File: config.mk
export PLATFORM = asap7
export DESIGN_NAME = store_buffer
export DESIGN_NICKNAME = d
export VERILOG_FILES = /design/src/rtl/store_buffer.sv
export SDC_FILE = /design/constraint.sdc
export NUM_CORES = 1
export LEC_CHECK = 0
export ABC_AREA = 1
export BUFFER_PORTS_ARGS = -buffer_cell BUFx4_ASAP7_75t_R
export CAP_MARGIN = 20
export CORE_UTILIZATION = 59
export CORNER = BC
export DETAILED_ROUTE_END_ITERATION = 12
export MAX_ROUTING_LAYER = M5
export PLACE_DENSITY = 0.87
export SYNTH_ARGS = -nofsm -noshare
export SYNTH_HDL_FRONTEND = slang
export SYNTH_SLANG_ARGS = --single-unit
File: constraint.sdc
# times in ps, capacitances in fF
create_clock -name clk -period 525 [get_ports clk]
set_input_delay 52.5 -clock clk [delete_from_list [all_inputs] [get_ports clk]]
set_output_delay 52.5 -clock clk [all_outputs]
set_load 1 [all_outputs]
File: src/rtl/store_buffer.sv
`timescale 1ns/1ps
// Store buffer between execute and Data_Memory: queues stores, forwards loads.
// Define STORE_BUF_FWD_EN to build store-to-load forwarding and overlap checks.
//
// state | meaning
// IDLE  | accept loads; otherwise drain head entry to memory
// RD    | memory read of the pending load address
// RESP  | ld_done pulse, ld_data from forward register or mem_rdata
// FLUSH | drain entries present at load acceptance, then RD
module store_buffer #(
  parameter int DEPTH  = 4,
  parameter int DATA_W = 32
) (
  input  logic              clk,
  input  logic              rst,
  input  logic              st_valid,
  output logic              st_ready,
  input  logic [31:0]       st_addr,
  input  logic [DATA_W-1:0] st_data,
  input  logic              ld_valid,
  output logic              ld_ready,
  input  logic [31:0]       ld_addr,
  output logic              ld_done,
  output logic [DATA_W-1:0] ld_data,
  output logic [31:0]       mem_addr,
  output logic [DATA_W-1:0] mem_wdata,
  output logic              mem_write,
  output logic              mem_read,
  input  logic [DATA_W-1:0] mem_rdata
);

  localparam int AW = $clog2(DEPTH);
  localparam int CW = AW + 1;

  typedef enum logic [1:0] {IDLE, RD, RESP, FLUSH} state_t;

  state_t              state;
  logic [3:0]          ent_addr [DEPTH];
  logic [DATA_W-1:0]   ent_data [DEPTH];
  logic [AW-1:0]       head, tail;
  logic [CW-1:0]       count;
  logic [CW-1:0]       flush_cnt;
  logic [3:0]          ld_addr_q;
  logic [DATA_W-1:0]   fwd_q;
  logic                use_fwd;
  logic [DATA_W-1:0]   ld_data_q;

  logic                push, pop;
  logic                fwd_hit, need_flush;
  logic [DATA_W-1:0]   fwd_data;
  logic                unused_addr_bits;

  assign unused_addr_bits = ^{st_addr[31:4], ld_addr[31:4]};

  assign st_ready  = (count < CW'(DEPTH));
  assign ld_ready  = (state == IDLE);
  assign push      = st_valid && st_ready;
  assign mem_write = ((state == IDLE) && !ld_valid && (count != '0)) ||
                     ((state == FLUSH) && (flush_cnt != '0));
  assign mem_read  = (state == RD);
  assign pop       = mem_write;
  assign mem_addr  = mem_write ? {28'h0, ent_addr[head]} :
                     mem_read  ? {28'h0, ld_addr_q} : 32'h0;
  assign mem_wdata = mem_write ? ent_data[head] : '0;
  assign ld_done   = (state == RESP);
  assign ld_data   = ld_done ? (use_fwd ? fwd_q : mem_rdata) : ld_data_q;

`ifdef STORE_BUF_FWD_EN
  logic [AW-1:0] idx;
  logic [3:0]    diff;

  // Walk oldest to youngest: an exact match clears any older overlap.
  always_comb begin
    fwd_hit    = 1'b0;
    fwd_data   = '0;
    need_flush = 1'b0;
    idx        = '0;
    diff       = '0;
    for (int i = 0; i < DEPTH; i++) begin
      idx  = head + AW'(i);
      diff = (ent_addr[idx] > ld_addr[3:0]) ? (ent_addr[idx] - ld_addr[3:0])
                                            : (ld_addr[3:0] - ent_addr[idx]);
      if (CW'(i) < count) begin
        if (ent_addr[idx] == ld_addr[3:0]) begin
          fwd_hit    = 1'b1;
          fwd_data   = ent_data[idx];
          need_flush = 1'b0;
        end else if (diff < 4'd8) begin
          need_flush = 1'b1;
        end
      end
    end
  end
`else
  always_comb begin
    fwd_hit    = 1'b0;
    fwd_data   = '0;
    need_flush = (count != '0);
  end
`endif

  always_ff @(posedge clk) begin
    if (push) begin
      ent_addr[tail] <= st_addr[3:0];
      ent_data[tail] <= st_data;
    end
  end

  always_ff @(posedge clk) begin
    if (rst) begin
      state     <= IDLE;
      head      <= '0;
      tail      <= '0;
      count     <= '0;
      flush_cnt <= '0;
      ld_addr_q <= '0;
      fwd_q     <= '0;
      use_fwd   <= 1'b0;
      ld_data_q <= '0;
    end else begin
      if (push) tail <= tail + 1'b1;
      if (pop)  head <= head + 1'b1;
      count <= count + CW'(push) - CW'(pop);
      case (state)
        IDLE: begin
          if (ld_valid) begin
            ld_addr_q <= ld_addr[3:0];
            use_fwd   <= 1'b0;
            if (need_flush) begin
              state     <= FLUSH;
              flush_cnt <= count;
            end else if (fwd_hit) begin
              state   <= RESP;
              use_fwd <= 1'b1;
              fwd_q   <= fwd_data;
            end else begin
              state <= RD;
            end
          end
        end
        FLUSH: begin
          // Snapshot down-counter: only entries older than the load drain here.
          if (flush_cnt <= CW'(1)) begin
            flush_cnt <= '0;
            state     <= RD;
          end else begin
            flush_cnt <= flush_cnt - 1'b1;
          end
        end
        RD: state <= RESP;
        RESP: begin
          ld_data_q <= ld_data;
          state     <= IDLE;
        end
        default: state <= IDLE;
      endcase
    end
  end

endmodule

==> results.toml <==
[outcome]
status = "completed"

[floorplanning]
core_area_um2 = 209
die_w_um = 16.6
rows = 53
dieArea_um2 = 277
initial_utilization_pct = 60.6
die_h_um = 16.6
ios = 233

[route]
drc = 0
totalWireLength_um = 2330
vias = 8418
viasPerCell = 7.11
drt_iter0_markers = 214
wl_per_cell_um = 1.96
drt-pass1-iter-count = 4
antenna_left = 0

[yosys]
ys_warn_count = 1
ys_seq_area_share_pct = 44.7
syn_area_per_cell_um2 = 0.132
synth_cell_types = 24
synthCells = 960
syn_area_um2 = 127
synth_seq_cells = 194

[clock_tree]
cts.sinks = 194
clock_path_buffers = 2
cts_made_buffers = 17
htree_levels = 4
insertion_delay_ps = 65
clkTransAtPathRegs_ps = 18
cts_tree = "built"
ctsResizeCount = 0
cts_root_buffer = "BUFx4"

[layout]
num_antenna_cells = 0
final_cell_mix = "193 x DFFHQNx1, 185 x AO21x1, 151 x NAND2x1"
area_growth_syn_to_layout_pct = 16.4
regArea_um2 = 56.6
mostFrequentLayoutCell = "DFFHQNx1"
multiInputGateArea_um2 = 60.9
fillCellCount = 1085
drive_gt1_share_pct = 36.5
nNetsFinal = 1198

[placed_design]
post-place-ws_ps = 237
dp_hpwl_um = 1490
gp_congestion = 0.571
portBuffers = 148

[hold_path]
hold_class = "in -> reg"
holdCritStartpoint = "st_data[23]"
hold_path_depth = 2

[global_routing]
grt_pass1_wl_um = 3810
grt_usage_pct = 13.5
grt_pass1_vias = 7929
grt_start_max_net_pins = 73
grt_overflow = 0

[timing]
min_period_ps = 368
post-route-period-util_pct = 70.2
maxSlewHeadroom_pct = 26.8
rsz0062_at_grt = "no"
fin_skew_ps = 5.26
fmax_ghz = 2.71
setup_viol = 0
worst_slack_ps = 157
hold_violations = 0
drv_slew = 0
tightest_slew_ps = 234
whs_ps = 8.06
setup_tns_ps = 0

[critical_path]
cp-end-kind = "output pin"
worstRegToRegCells = 5
start_kind = "flop"
rr_startpoint = "count[2]$_SDFF_PP0_"
setup.worst_path.start = "state[0]$_SDFFE_PP0P_"
crit_arrival_ps = 316
worstSetupPathType = "reg -> out"
crit_path_max_fanout = 65
worst_ep_required_time_ps = 473

[power]
peakVddDrop_v = 0.00529
power_density_nw_per_um2 = 17800
leakage_uw = 0.0920

[job]
drv_cap = 0
-- sequential cells by signal, indices dropped and copies added, names as in the netlist, named ones only --
name	count
count	3
state	2
ld_addr_q	4
ld_data_q	32
tail	2
flush_cnt	3
ent_data	128
head	2
ent_addr	16
-- report_power, final --
group | internal (µW) | switching, µW | total, µW | leakage (µW)
Sequential | 976 | 164 | 1140 | 0.0288
Clock | 229 | 241 | 471 | 0.00497
Combinational | 593 | 421 | 1010 | 0.0582
-- logic make-up after synthesis --
| logic type | count (synthesis) | synth area share (%) |
|---|---|---|
| other cells | 1 | 0.0346 |
| flops | 194 | 44.7 |
| xor+xnor | 2 | 0.253 |
| fa+ha+maj | 1 | 0.161 |
| compound gates | 386 | 29.7 |
| buf+inv | 123 | 7.25 |
| simple gates | 253 | 17.9 |
-- final timing paths --
path / to / slack (ps)
max: ld_data[26] / 157
min: ent_data[2][23]$_DFFE_PP_ / 8
max reg2reg: ent_data[2][1]$_DFFE_PP_ / 227
min reg2reg: head[1]$_SDFFE_PP0P_ / 42
-- per-layer routing --
layer / vias up / wire, µm / GRT usage (%)
M1: 3355 / - / -
M2: 4429 / 886 / 23.1
M3: 463 / 1130 / 20.8
M4: 171 / 178 / 2.89
M5: 0 / 134 / 4.09
M6: 0 / 0 / -
M7: - / 0 / -
-- worst max-delay path: stages, from the launching register on --
cell and delay, ps:
DFFHQNx1 58, INVx1 17, NOR2x2 74, NOR2x1 23, AO21x1 22, BUFx4 20
-- final cells by class --
class                   instances  share of cell area [%]
multi-input cells             642                    41.3
flip-flops and latches        194                    38.4
repair buffers                158                    11.6
clock buffers                  18                    2.58
clock inverters                14                    2.34
well taps                     106                    2.10
tie cells                      28                   0.832
inverters                      24                   0.772
-- per-stage QoR --
stage	instance area, µm²	std cells	power, µW	utilization (%)
after floorplan	128	987	1990	-
after global placement	138	1146	2150	66.3
after detailed placement	140	1150	2170	67.0
after CTS	147	1183	2630	70.5
after global routing	147	1184	2700	70.6
final	147	1184	2620	70.6
-- what timing repair did --
action / 4_1_cts / 5_1_grt
setup buffers: 0 / 0
hold buffers: 1 / 0
hold endpoints to repair: 3 / 0
-- cell usage after synthesis (all sizes together) --
cell    count  area [µm²]
DFFHQN    194        56.6
NAND2     153        13.5
OR4         5       0.510
AOI21      37        4.32
OA21      150        15.3
AND2       38        3.32
NOR2       48        4.26
BUF        99        8.05
TIELO       1      0.0437
OAI22       3       0.437
INV        24        1.12
AO21      185        16.2
XOR2        2       0.321
AND3        5       0.467
OAI21      11        1.28
FA          1       0.204
NAND3       4       0.642
Power figures use the tool's default switching activity.
